==> src/rtl/ts_packet_arbiter.sv <==
// ts_packet_arbiter: N-channel transport-stream packet multiplexer.
// Grants whole PKT_LEN-byte packets by round-robin, fixed priority or single
// source under a channel mask, with optional null-packet fill and byte pacing.
module ts_packet_arbiter #(
   parameter int N_CH    = 4,
   parameter int CH_W    = 2,
   parameter int PKT_LEN = 188,
   parameter int GAP     = 0
) (
   input  logic                SYS_CLK,
   input  logic                RST,
   input  logic [N_CH-1:0]     GOT_FULL_PACKET,
   input  logic [8*N_CH-1:0]   DATA_IN_BUS,
   output logic [N_CH-1:0]     RD_REQ,
   input  logic [1:0]          MODE,
   input  logic [CH_W-1:0]     SEL,
   input  logic [N_CH-1:0]     CH_MASK,
   input  logic                NULL_EN,
   output logic [7:0]          DATA_OUT,
   output logic                D_VALID_OUT,
   output logic                P_SYNC_OUT,
   output logic [CH_W-1:0]     ACTIVE_CH,
   output logic                NULL_PKT,
   output logic                SYNC_ERR,
   output logic                PKT_DONE
);

   localparam int BW = (PKT_LEN > 1) ? $clog2(PKT_LEN) : 1;
   localparam int GW = (GAP > 0) ? $clog2(GAP + 1) : 1;
   localparam logic [BW-1:0] LAST_IDX = BW'(PKT_LEN - 1);
   localparam logic [GW-1:0] GAP_LD   = GW'(GAP);

   typedef enum logic [1:0] {ST_IDLE, ST_READ, ST_NULL} state_t;

   state_t           state;
   logic [CH_W-1:0]  ch_q;
   logic [CH_W-1:0]  ptr_q;
   logic [BW-1:0]    byte_cnt;
   logic [GW-1:0]    gap_cnt;
   logic             vld_q;
   logic             first_q;
   logic             last_q;
   logic             null_q;
   logic [7:0]       nbyte_q;
   logic [7:0]       hold_q;

   logic [N_CH-1:0]  elig;
   logic             grant_any;
   logic [CH_W-1:0]  grant_ch;
   logic [7:0]       ch_byte;

   function automatic logic [N_CH-1:0] ch_onehot(input logic [CH_W-1:0] c);
      ch_onehot = '0;
      for (int unsigned i = 0; i < N_CH; i++)
         if (c == CH_W'(i)) ch_onehot[i] = 1'b1;
   endfunction

   function automatic logic [7:0] null_byte(input logic [BW-1:0] idx);
      if (idx == BW'(0))      null_byte = 8'h47;
      else if (idx == BW'(1)) null_byte = 8'h1F;
      else if (idx == BW'(3)) null_byte = 8'h10;
      else                    null_byte = 8'hFF;
   endfunction

   // Eligible channels for the current mode; SEL beyond N_CH matches nothing.
   always_comb begin
      elig = '0;
      case (MODE)
         2'd0, 2'd1: elig = GOT_FULL_PACKET & CH_MASK;
         2'd2: begin
            for (int unsigned i = 0; i < N_CH; i++)
               if (SEL == CH_W'(i)) elig[i] = GOT_FULL_PACKET[i] & CH_MASK[i];
         end
         default: elig = '0;
      endcase
   end

   // Grant pick: round-robin searches above ptr first, then wraps to 0..ptr;
   // the other modes take the lowest eligible index.
   always_comb begin
      grant_any = 1'b0;
      grant_ch  = '0;
      if (MODE == 2'd0) begin
         for (int unsigned i = 0; i < N_CH; i++)
            if (!grant_any && elig[i] && (CH_W'(i) > ptr_q)) begin
               grant_any = 1'b1;
               grant_ch  = CH_W'(i);
            end
         for (int unsigned i = 0; i < N_CH; i++)
            if (!grant_any && elig[i] && (CH_W'(i) <= ptr_q)) begin
               grant_any = 1'b1;
               grant_ch  = CH_W'(i);
            end
      end else begin
         for (int unsigned i = 0; i < N_CH; i++)
            if (!grant_any && elig[i]) begin
               grant_any = 1'b1;
               grant_ch  = CH_W'(i);
            end
      end
   end

   // Byte of the active channel as presented by its FIFO.
   always_comb begin
      ch_byte = '0;
      for (int unsigned i = 0; i < N_CH; i++)
         if (ch_q == CH_W'(i)) ch_byte = DATA_IN_BUS[8*i +: 8];
   end

   // FIFO data appears the cycle after RD_REQ, which is the same cycle the
   // byte must be on DATA_OUT, so the byte is steered from the bus while
   // vld_q is set; hold_q keeps the last byte between slots.
   assign DATA_OUT    = vld_q ? (null_q ? nbyte_q : ch_byte) : hold_q;
   assign SYNC_ERR    = vld_q & first_q & ~null_q & (ch_byte != 8'h47);
   assign D_VALID_OUT = vld_q;
   assign P_SYNC_OUT  = first_q;
   assign PKT_DONE    = last_q;
   assign NULL_PKT    = null_q;
   assign ACTIVE_CH   = ch_q;

   // Packet FSM: grant in IDLE, then one byte slot every GAP+1 cycles.
   always_ff @(posedge SYS_CLK) begin
      if (RST) begin
         state    <= ST_IDLE;
         ch_q     <= '0;
         ptr_q    <= CH_W'(N_CH - 1);
         byte_cnt <= '0;
         gap_cnt  <= '0;
         RD_REQ   <= '0;
         vld_q    <= 1'b0;
         first_q  <= 1'b0;
         last_q   <= 1'b0;
         null_q   <= 1'b0;
         nbyte_q  <= '0;
         hold_q   <= '0;
      end else begin
         hold_q  <= DATA_OUT;
         vld_q   <= 1'b0;
         first_q <= 1'b0;
         last_q  <= 1'b0;
         null_q  <= 1'b0;
         case (state)
            ST_IDLE: begin
               byte_cnt <= '0;
               gap_cnt  <= '0;
               RD_REQ   <= '0;
               if (grant_any) begin
                  state  <= ST_READ;
                  ch_q   <= grant_ch;
                  RD_REQ <= ch_onehot(grant_ch);
                  if (MODE == 2'd0) ptr_q <= grant_ch;
               end else if (NULL_EN) begin
                  state <= ST_NULL;
               end
            end
            ST_READ, ST_NULL: begin
               if (gap_cnt == '0) begin
                  vld_q   <= 1'b1;
                  first_q <= (byte_cnt == '0);
                  last_q  <= (byte_cnt == LAST_IDX);
                  null_q  <= (state == ST_NULL);
                  nbyte_q <= null_byte(byte_cnt);
                  if (byte_cnt == LAST_IDX) begin
                     state  <= ST_IDLE;
                     RD_REQ <= '0;
                  end else begin
                     byte_cnt <= byte_cnt + BW'(1);
                     gap_cnt  <= GAP_LD;
                     RD_REQ   <= (GAP == 0 && state == ST_READ) ? ch_onehot(ch_q) : '0;
                  end
               end else begin
                  gap_cnt <= gap_cnt - GW'(1);
                  RD_REQ  <= (gap_cnt == GW'(1) && state == ST_READ) ? ch_onehot(ch_q) : '0;
               end
            end
            default: begin
               state  <= ST_IDLE;
               RD_REQ <= '0;
            end
         endcase
      end
   end

endmodule

==> config.mk <==
export PLATFORM = ihp-sg13g2
export DESIGN_NAME = ts_packet_arbiter
export DESIGN_NICKNAME = d
export VERILOG_FILES = /design/src/rtl/ts_packet_arbiter.sv
export SDC_FILE = /design/constraint.sdc
export NUM_CORES = 1
export LEC_CHECK = 0
export ABC_AREA = 1
export BUFFER_PORTS_ARGS = -buffer_cell sg13g2_buf_2
export CORE_MARGIN = 35
export CORE_UTILIZATION = 40
export CTS_CLUSTER_DIAMETER = 100
export DETAILED_ROUTE_END_ITERATION = 8
export PLACE_DENSITY = 0.66
export SLEW_MARGIN = 25
export SYNTH_ARGS = -nofsm -noshare
export SYNTH_HDL_FRONTEND = slang
export SYNTH_SLANG_ARGS = --single-unit
==> constraint.sdc <==
create_clock -name SYS_CLK -period 1.1 [get_ports SYS_CLK]
set_input_delay 0.055 -clock SYS_CLK [delete_from_list [all_inputs] [get_ports SYS_CLK]]
set_output_delay 0.055 -clock SYS_CLK [all_outputs]
set_load 0.02 [all_outputs]
==> out/results.tsv, run 1 <==
stage	metric	value	unit
critical_path	worst-path cell chain	nor2_2 > buf_1 > buf_1 > nand2_1 > nand3_1 > nor4_2 > a21oi_1 > buf_2	
cts	CTS tree	built	
final_layout	Layout Area Growth over Synthesis	38.5	%
yosys	synthesized flop and latch total	35	
power	P per Cell Area	591	mW/mm^2
detailed_routing	DR iter-0 viols	127	
yosys	Post-synth top cells	72 x nand2_1, 39 x inv_1, 35 x dfrbpq_1	
critical_path	Setup CP Type	register to primary output	
critical_path	Required @ worst endpoint	1.04	ns
final_layout	Post-Layout Inst Area	0.00546	sq mm
cts	Max Buffers Root-to-Sink	2	
placement	Buffers on Ports	65	
cts	clock-pin transition on the worst setup and hold timing paths	0.04	ns
critical_path	crit-path most repeated cell	buf_1	
detailed_routing	vias per cell	5.03	
detailed_routing	TritonRoute pass-1 iters	4	
grt	first-pass GRT wire length	14.5	mm
floorplanning	# rows	25	
grt	GRT Overall Usage	4.51	%
floorplanning	num ports	66	
floorplanning	Die Area	0.0286	sq mm
grt	Overflow after GRT	0	
critical_path	reg2reg setup slack	-0.02	ns
timing	Final Hold Fails	0	
power	static leakage	264	nW
critical_path	Setup crit end	SYNC_ERR	
power	Max IR drop VDD	6.02	mV
timing	final setup vio count	9	
yosys	Avg Cell Area, Syn	12.9	sq um
critical_path	Reg-to-Reg End	hold_q[3]	
status	failing checks	setup timing	
status	status	finished, violations left	
placement	DP Area	0.00487	sq mm
critical_path	Max Fanout on Critical Path	8	
placement	GP Congestion	0.578	
timing	max-fanout violation count	0	
cts	clk sinks	35	
placement	pre-CTS setup slack	0.0219	ns
cts	CTS Buf Count	9	
yosys	leading area contributor after synthesis	dfrbpq_1	
grt	vias in the first global route	2350	
yosys	Syn. warnings	1	
yosys	Main synth FF type	dfrbpq_1	
final_layout	filler cell count	553	
floorplanning	Tapcell Cnt	0	
yosys	Gate Count Post-Synth	305	
critical_path	CP max-delay cell	dfrbpq_2	
timing	unrepaired setup endpoints after global routing	true	
timing	Worst-Margin Slew	0.211	ns
worst_hold_path	Worst Hold Class	input port to register	
yosys	Mapped Area	0.00394	sq mm
timing	slew margin rel.	91.6	%
timing	crit path time final	1.26	ns
yosys	sequential area share after synthesis	43.5	%
detailed_routing	Total Wirelength	9.87	mm
floorplanning	die height	169	microns
detailed_routing	routed vias	2343	
floorplanning	Starting Density	42.2	%
detailed_routing	Routed WL per cell	21.2	microns
cts	H-tree depth	3	
critical_path	critical path launch point type	register	
final_layout	n_diodes	0	
timing	Final Skew	0.00503	ns
critical_path	Crit path arrival time	1.21	ns
yosys	Yosys cell types	26	
critical_path	worst setup path start	ACTIVE_CH[1]	
timing	final setup TNS	-0.844	ns
timing	fin crit share	115	%
floorplanning	core area	0.00934	sq mm
placement	Detail Placement HPWL	8.05	mm
detailed_routing	DRT antenna net count	0	
yosys	most common cell in the synthesized netlist	nand2_1	
final_layout	Util after Layout	58.4	%
yosys	top cells by area, synth	dfrbpq_1 44%, nand2_1 13%, a21oi_1 7.1%, nor2_1 6.1%, inv_1 5.4%	
job	Maximum Capacitance Violations	0	
timing	Max Freq	792	MHz
floorplanning	die width	169	microns
critical_path	RR Startpoint	ACTIVE_CH[1]	
detailed_routing	DRC errors left	0	
timing	worst setup margin	-0.163	ns
yosys	Synth top area share	43.5	%
cts	clock root cell	buf_4	
final_layout	nets@finish	508	
grt	initial antenna violation count	0	
timing	max-slew violations	0	
worst_hold_path	hold path cells	3	
cts	Clock Latency Late Sink	0.22	ns
critical_path	crit path capture type	primary output	
grt	largest net degree at the start of global routing	9	
critical_path	crit-path max cell delay	0.22	ns
final_layout	share of layout cells above drive strength 1	30.9	%
critical_path	worst reg2reg path depth	7	
per-stage QoR:
step,hold slack [ns],power [mW],instances
after floorplan,0.169,2.26,339
after global placement,0.218,2.49,416
after detailed placement,0.227,2.50,416
after CTS,0.0121,3.20,457
after global routing,0.00610,3.39,466
final,0.0224,3.23,466
kinds of logic after synthesis:
| group | after synthesis | share of synthesized area (%) |
|---|---|---|
| AOI/OAI and AO/OA | 55 | 13.3 |
| DFF | 35 | 43.5 |
| other | 1 | 0.184 |
| xor gates and xnor gates | 1 | 0.368 |
| buffers and inverters | 48 | 7.14 |
| and+or+nand+nor | 165 | 35.5 |
repair_timing:
item                                    4_1_cts  5_1_grt
endpoints found under the setup margin        9       24
pin swaps                                    13       14
hold buffers                                  1        0
setup buffers                                26       16
hold endpoints to repair                      2        0
gates cloned                                  0        0
resized for setup                             8       28
routing by layer:
metal	track usage, %	vias up	wire [microns]
Metal1	-	1293	-
Metal2	10.1	1001	4850
Metal3	8.12	49	4720
Metal4	0	0	294
Metal5	0	-	0
layout by cell type, fill, tap and decap left out, types with 4 or more instances in the layout:
cell type | netlist | layout
a21oi_1 | 31 | 27
a21oi_2 | 0 | 4
a22oi_1 | 4 | 4
buf_1 | 2 | 43
buf_2 | 0 | 69
buf_4 | 0 | 9
dfrbpq_1 | 35 | 30
dfrbpq_2 | 0 | 5
inv_1 | 39 | 41
inv_2 | 6 | 7
nand2_1 | 72 | 62
nand2_2 | 12 | 22
nand3_1 | 11 | 11
nand4_1 | 4 | 4
nor2_1 | 33 | 28
nor2_2 | 10 | 15
nor2b_1 | 4 | 4
nor3_1 | 5 | 4
nor3_2 | 3 | 4
o21ai_1 | 17 | 17
tiehi | 1 | 35
worst max-delay path: cells and delay by family (launching register included):
family	cells	cell delay [ns]
compound gates	1	0.10
flops	1	0.22
buf+inv	3	0.27
simple gates	4	0.41
power by group:
group	internal, mW	total, mW	switching [mW]
Combinational	0.296	0.714	0.417
Sequential	1.84	1.88	0.0371
Clock	0.333	0.630	0.296
worst min-delay path by stage:
stage	start	slack, ns	to
global route	NULL_EN	0.006	state[1]
global placement	RST	0.22	state[0]
CTS	NULL_EN	0.01	state[1]
floorplan	NULL_EN	0.17	state[1]
finish	NULL_EN	0.02	state[1]
detailed placement	RST	0.23	NULL_PKT
registers in the layout (all words and copies together) (netlist names):
register,flops
ACTIVE_CH,2
RD_REQ,4
ptr_q,2
NULL_PKT,1
nbyte_q,5
state,2
byte_cnt,8
P_SYNC_OUT,1
hold_q,8
PKT_DONE,1
D_VALID_OUT,1
area by class of cell:
class | instances | area [sq um] | area share (%)
Clock inverter | 5 | 27.2 | 0.499
Sequential cell | 35 | 1720 | 31.6
Clock buffer | 11 | 145 | 2.66
Timing Repair Buffer | 113 | 987 | 18.1
Tie cell | 35 | 254 | 4.65
Multi-Input combinational cell | 221 | 2040 | 37.4
Inverter | 46 | 279 | 5.12
No activity file was read; power rests on OpenSTA's default activity.
==> inputs of run 2 (changes only) <==
- CORE_UTILIZATION: 40 -> 48
- GPL_TIMING_DRIVEN: default -> 0
- PLACE_DENSITY: 0.66 -> 0.77
==> out/results.tsv, run 2 (synthesis gave the netlist of run 1 again) <==
stage	metric	value	unit	change
final_layout	Largest regs	byte_cnt (8), hold_q (8), nbyte_q (5)		unchanged
final_layout	Util after Layout	68.6	%	was 58.4%
timing	Final Hold Slack	0.0248	ns	was 0.0224 ns
timing	crit path time final	1.33	ns	was 1.26 ns
timing	max-slew violations	0		unchanged
critical_path	critical path launch point type	register		unchanged
placement	Buffers on Ports	64		was 65
final_layout	most frequent cells in the layout	65 x buf_2, 62 x nand2_1, 40 x inv_1, 35 x tiehi, 33 x buf_1		was 69 x buf_2, 62 x nand2_1, 43 x buf_1, 41 x inv_1, 35 x tiehi
critical_path	worst-path cell chain	buf_2 > nand2_2 > o21ai_1 > nor2_1 > nor4_2 > a21oi_2 > buf_8		was nor2_2 > buf_1 > buf_1 > nand2_1 > nand3_1 > nor4_2 > a21oi_1 > buf_2
status	status	finished, violations left		unchanged
critical_path	CP max-delay cell	dfrbpq_2		unchanged
floorplanning	die width	161	microns	was 169 microns
job	Maximum Capacitance Violations	0		unchanged
final_layout	filler cell count	423		was 553
timing	final setup vio count	9		unchanged
worst_hold_path	Worst Hold Class	input port to register		unchanged
detailed_routing	routed vias	2325		was 2343
critical_path	Crit path arrival time	1.27	ns	was 1.21 ns
cts	Max Buffers Root-to-Sink	2		unchanged
final_layout	commonest non-fill, non-tap cell in the layout	buf_2		unchanged
power	P per Cell Area	603	mW/mm^2	was 591 mW/mm^2
timing	slew margin rel.	91.2	%	was 91.6%
detailed_routing	DRT antenna net count	0		unchanged
critical_path	Setup CP Type	register to primary output		unchanged
detailed_routing	DR iter-0 viols	144		was 127
timing	Worst-Margin Slew	0.222	ns	was 0.211 ns
grt	GRT Overall Usage	4.94	%	was 4.51%
timing	worst setup margin	-0.225	ns	was -0.163 ns
critical_path	reg2reg setup slack	-0.11	ns	was -0.02 ns
floorplanning	die height	161	microns	was 169 microns
cts	clk sinks	35		unchanged
timing	fin crit share	120	%	was 115%
floorplanning	Die Area	0.0258	sq mm	was 0.0286 sq mm
floorplanning	Tapcell Cnt	0		unchanged
critical_path	Required @ worst endpoint	1.04	ns	about the same
placement	GP Congestion	0.577		was 0.578
floorplanning	Starting Density	50.2	%	was 42.2%
detailed_routing	vias per cell	5.12		was 5.03
grt	Overflow after GRT	0		unchanged
critical_path	crit path capture type	primary output		unchanged
timing	Final Hold Fails	0		unchanged
floorplanning	# rows	23		was 25
detailed_routing	Routed WL per cell	21.7	microns	was 21.2 microns
cts	clock-pin transition on the worst setup and hold timing paths	0.04	ns	about the same
detailed_routing	Total Wirelength	9.86	mm	was 9.87 mm
detailed_routing	TritonRoute pass-1 iters	5		was 4
status	failing checks	setup timing		unchanged
timing	Max Freq	755	MHz	was 792 MHz
cts	H-tree depth	3		unchanged
final_layout	fin cells	454		was 466
cts	CTS Buf Count	9		unchanged
grt	initial antenna violation count	0		unchanged
grt	first-pass GRT wire length	14.4	mm	was 14.5 mm
final_layout	Layout Area Growth over Synthesis	36.5	%	was 38.5%
cts	Post-CTS Hold Buffers	0		was 1
floorplanning	num ports	66		unchanged
power	total power of the final layout	3.25	mW	was 3.23 mW
detailed_routing	DRC errors left	0		unchanged
final_layout	n_diodes	0		unchanged
cts	Clock Latency Late Sink	0.22	ns	about the same
final_layout	nets@finish	496		was 508
critical_path	crit-path max cell delay	0.22	ns	about the same
timing	unrepaired setup endpoints after global routing	true		unchanged
final_layout	share of layout cells above drive strength 1	30.8	%	was 30.9%
timing	max-fanout violation count	0		unchanged
grt	vias in the first global route	2234		was 2350
cts	CTS tree	built		unchanged
timing	Final Skew	0.00575	ns	was 0.00503 ns
cts	clock root cell	buf_4		unchanged
power	static leakage	179	nW	was 264 nW
grt	largest net degree at the start of global routing	9		unchanged
placement	placed cell count	408		was 416
placement	Detail Placement HPWL	7.85	mm	was 8.05 mm
power	Max IR drop VDD	4.74	mV	was 6.02 mV
critical_path	Max Fanout on Critical Path	5		was 8
floorplanning	core area	0.00785	sq mm	was 0.00934 sq mm
run 2: cell types whose count changed in the layout (fill, tap and decap cells not counted), sizes merged:
cell,before,now
dlygate4sd3,1,0
buf,123,112
run 2: critical path: cells and delay by family (launching register included):
family,cells,cell delay (ns)
compound gates,2,0.29
buf+inv,2,0.19
simple gates,3,0.35
flops,1,0.22
run 2: worst paths after layout:
check               startpoint  cells after the start          end
setup / recovery  ACTIVE_CH[0]                      7     SYNC_ERR
hold / removal         NULL_EN                      3     state[1]
hold reg to reg    byte_cnt[2]                      2  byte_cnt[2]
setup reg to reg  ACTIVE_CH[0]                      9    hold_q[6]
run 2: area by class of cell:
cell class | instances | area (sq um) | area share (%)
timing repair buffer | 99 | 909 | 16.9
clock inverter | 5 | 27.2 | 0.506
multi-input combinational | 221 | 2010 | 37.4
tie | 35 | 254 | 4.72
sequential | 35 | 1730 | 32.1
buffer | 2 | 14.5 | 0.270
clock buffer | 11 | 145 | 2.70
inverter | 46 | 288 | 5.36
run 2: where the power goes:
part,switching (mW),internal [mW],total [mW]
registers,0.0440,1.85,1.89
clock network,0.308,0.333,0.641
logic,0.415,0.299,0.714
run 2: per-stage QoR:
| step | worst slack [ns] | area (sq um) | setup TNS (ns) |
|---|---|---|---|
| after floorplan | -0.0387 | 4190 | -0.0641 |
| after global placement | -0.0104 | 4770 | -0.0204 |
| after detailed placement | -0.0627 | 4810 | -0.252 |
| after CTS | -0.161 | 5220 | -0.613 |
| after global routing | -0.300 | 5380 | -2.04 |
| final | -0.225 | 5380 | -1.03 |
run 2: timing repair:
item / CTS / global route
pin swaps: 14 / 14
setup buffers: 15 / 15
setup endpoints to repair: 18 / 24
gates resized for setup: 25 / 16
endpoints found under the hold margin: 0 / 0
gates cloned: 0 / 0
run 2: routing by layer:
metal	wire, microns	global-route usage [%]	share of wire (%)
Metal5	0	0	0
Metal2	5140	11.7	52
Metal3	4590	8.36	47
Metal4	139	0	1.4
==> inputs of run 3 (changes only) <==
- CELL_PAD_IN_SITES_DETAIL_PLACEMENT: default -> 1
- CELL_PAD_IN_SITES_GLOBAL_PLACEMENT: default -> 1
- CORE_UTILIZATION: 48 -> 36
- PLACE_DENSITY: 0.77 -> default
- PLACE_DENSITY_LB_ADDON: default -> 0.1
==> out/results.tsv, run 3 (synthesis gave the netlist of run 1 again) <==
stage	metric	value	unit	change
timing	fin crit share	120	%	about the same
grt	first-pass GRT wire length	16.8	mm	was 14.4 mm
placement	placed cell count	408		unchanged
power	cell-internal power	2.50	mW	was 2.48 mW
final_layout	most frequent cells in the layout	69 x buf_2, 63 x nand2_1, 47 x buf_1, 38 x inv_1, 35 x tiehi		was 65 x buf_2, 62 x nand2_1, 40 x inv_1, 35 x tiehi, 33 x buf_1
floorplanning	Tapcell Cnt	0		unchanged
power	Sw Pwr	0.816	mW	was 0.766 mW
floorplanning	die width	175	microns	was 161 microns
detailed_routing	Routed WL per cell	23.9	microns	was 21.7 microns
grt	largest net degree at the start of global routing	9		unchanged
timing	Worst-Margin Slew	0.202	ns	was 0.222 ns
cts	Post-CTS Hold Buffers	0		unchanged
critical_path	critical path launch point type	register		unchanged
status	failing checks	setup timing		unchanged
floorplanning	Starting Density	38.5	%	was 50.2%
critical_path	crit path capture type	primary output		unchanged
timing	unrepaired setup endpoints after global routing	true		unchanged
power	total power of the final layout	3.32	mW	was 3.25 mW
cts	CTS Buf Count	9		unchanged
floorplanning	Die Area	0.0305	sq mm	was 0.0258 sq mm
placement	Detail Placement HPWL	8.56	mm	was 7.85 mm
detailed_routing	DRC errors left	0		unchanged
grt	GRT Overall Usage	4.94	%	about the same
timing	max-slew violations	0		unchanged
power	Max IR drop VDD	5.66	mV	was 4.74 mV
grt	initial antenna violation count	0		unchanged
critical_path	crit-path max cell delay	0.22	ns	about the same
critical_path	Max Fanout on Critical Path	6		was 5
critical_path	reg2reg setup slack	-0.16	ns	was -0.11 ns
detailed_routing	vias per cell	4.99		was 5.12
final_layout	fin cells	470		was 454
cts	clock root cell	buf_4		unchanged
detailed_routing	Total Wirelength	11.2	mm	was 9.86 mm
detailed_routing	TritonRoute pass-1 iters	4		was 5
power	switching portion of total power	24.6	%	was 23.6%
timing	crit path time final	1.32	ns	was 1.33 ns
critical_path	worst reg2reg path depth	10		was 9
worst_hold_path	Hold Path Sink	state[1]		unchanged
cts	CTS tree	built		unchanged
critical_path	worst-path cell chain	inv_4 > nand2_2 > buf_1 > o21ai_1 > nor2_1 > nor4_2 > a21oi_1 > buf_2		was buf_2 > nand2_2 > o21ai_1 > nor2_1 > nor4_2 > a21oi_2 > buf_8
placement	Buffers on Ports	64		unchanged
critical_path	Reg-to-Reg End	hold_q[2]		was hold_q[6]
critical_path	Crit path arrival time	1.27	ns	about the same
cts	H-tree depth	3		unchanged
cts	Clock Latency Late Sink	0.23	ns	was 0.22 ns
final_layout	Post-Layout Inst Area	0.00551	sq mm	was 0.00538 sq mm
final_layout	n_diodes	0		unchanged
floorplanning	# rows	26		was 23
power	sequential power share	57.0	%	was 58.2%
worst_hold_path	Worst Hold Class	input port to register		unchanged
placement	DP Area	0.00481	sq mm	unchanged
grt	vias in the first global route	2499		was 2234
cts	clock-pin transition on the worst setup and hold timing paths	0.04	ns	about the same
power	P per Cell Area	602	mW/mm^2	was 603 mW/mm^2
critical_path	family with the most delay on the worst path	simple AND/OR/NAND/NOR gates		unchanged
grt	Overflow after GRT	0		unchanged
worst_hold_path	hold path cells	3		unchanged
placement	GP Congestion	0.572		was 0.577
final_layout	commonest non-fill, non-tap cell in the layout	buf_2		unchanged
timing	Final Skew	0.00757	ns	was 0.00575 ns
timing	Max Freq	757	MHz	was 755 MHz
job	Maximum Capacitance Violations	0		unchanged
final_layout	nets@finish	512		was 496
timing	Final Hold Fails	0		unchanged
status	status	finished, violations left		unchanged
timing	worst setup margin	-0.222	ns	was -0.225 ns
critical_path	Setup CP Type	register to primary output		unchanged
cts	clk sinks	35		unchanged
critical_path	Critical path buffers and inverters	3		was 2
critical_path	Required @ worst endpoint	1.04	ns	about the same
detailed_routing	routed vias	2345		was 2325
power	combinational share of power	23.0	%	was 22.0%
final_layout	share of layout cells above drive strength 1	31.5	%	was 30.8%
cts	Max Buffers Root-to-Sink	2		unchanged
timing	final setup vio count	13		was 9
power	Clk pwr share	19.9	%	was 19.8%
critical_path	RR Startpoint	ACTIVE_CH[0]		unchanged
timing	slew margin rel.	92.0	%	was 91.2%
final_layout	Layout Area Growth over Synthesis	39.9	%	was 36.5%
critical_path	CP max-delay cell	dfrbpq_2		unchanged
detailed_routing	DRT antenna net count	0		unchanged
floorplanning	core area	0.0102	sq mm	was 0.00785 sq mm
detailed_routing	DR iter-0 viols	99		was 144
final_layout	Largest regs	byte_cnt (8), hold_q (8), nbyte_q (5)		unchanged
floorplanning	die height	175	microns	was 161 microns
timing	max-fanout violation count	0		unchanged
power	static leakage	270	nW	was 179 nW
worst_hold_path	Worst Hold Launch	NULL_EN		unchanged
floorplanning	num ports	66		unchanged
run 3: repair_timing:
item,in CTS,in global routing
pin swaps,14,17
setup endpoints to repair,19,26
setup buffers,32,23
cloned,0,0
resized for setup,22,26
run 3: routing by layer:
layer / part of all wire (%) / wire (microns) / track usage, %
Metal2: 57 / 6380 / 12.6
Metal3: 42 / 4690 / 7.64
Metal5: 0 / 0 / 0
Metal4: 1.2 / 136 / 0
run 3: tightest hold or removal path: stages:
cell     delay (ns)
buf_2          0.06
nand2_1        0.04
a21oi_1        0.06
run 3: worst max-delay path by stage:
stage,start,end,depth (start not counted)
3_3_place_gp,ACTIVE_CH[1],SYNC_ERR,7
6_report,ACTIVE_CH[0],SYNC_ERR,8
2_1_floorplan,ACTIVE_CH[0],hold_q[6],7
5_1_grt,ACTIVE_CH[0],SYNC_ERR,8
3_5_place_dp,ACTIVE_CH[0],SYNC_ERR,8
4_1_cts,ACTIVE_CH[0],DATA_OUT[3],7
run 3: stage by stage:
stage | util [%] | hold slack, ns | worst slack [ns] | TNS [ns]
floorplan | - | 0.169 | -0.0387 | -0.0641
CTS | 51.6 | 0.0203 | -0.165 | -1.14
finish | 53.8 | 0.0262 | -0.222 | -1.62
detailed placement | 47.0 | 0.259 | -0.118 | -0.452
global route | 53.8 | 0.0174 | -0.329 | -3.02
global placement | 46.6 | 0.257 | -0.0326 | -0.112
run 3: layout make-up:
| cell class | count | area (sq um) |
|---|---|---|
| Fill cell | 781 | 4720 |
| Multi-Input combinational cell | 221 | 2030 |
| Sequential cell | 35 | 1730 |
| Timing Repair Buffer | 115 | 1010 |
| Inverter | 46 | 299 |
| Tie cell | 35 | 254 |
| Clock buffer | 11 | 145 |
| Clock inverter | 5 | 27.2 |
| Buffer | 2 | 14.5 |
run 3: power groups by stage:
stage	combinational (mW)	clock [mW]	sequential (mW)
floorplan	0.345	0	1.91
global placement	0.576	0	1.91
detailed placement	0.594	0	1.91
CTS	0.699	0.681	1.89
global route	0.856	0.748	1.90
finish	0.764	0.661	1.89
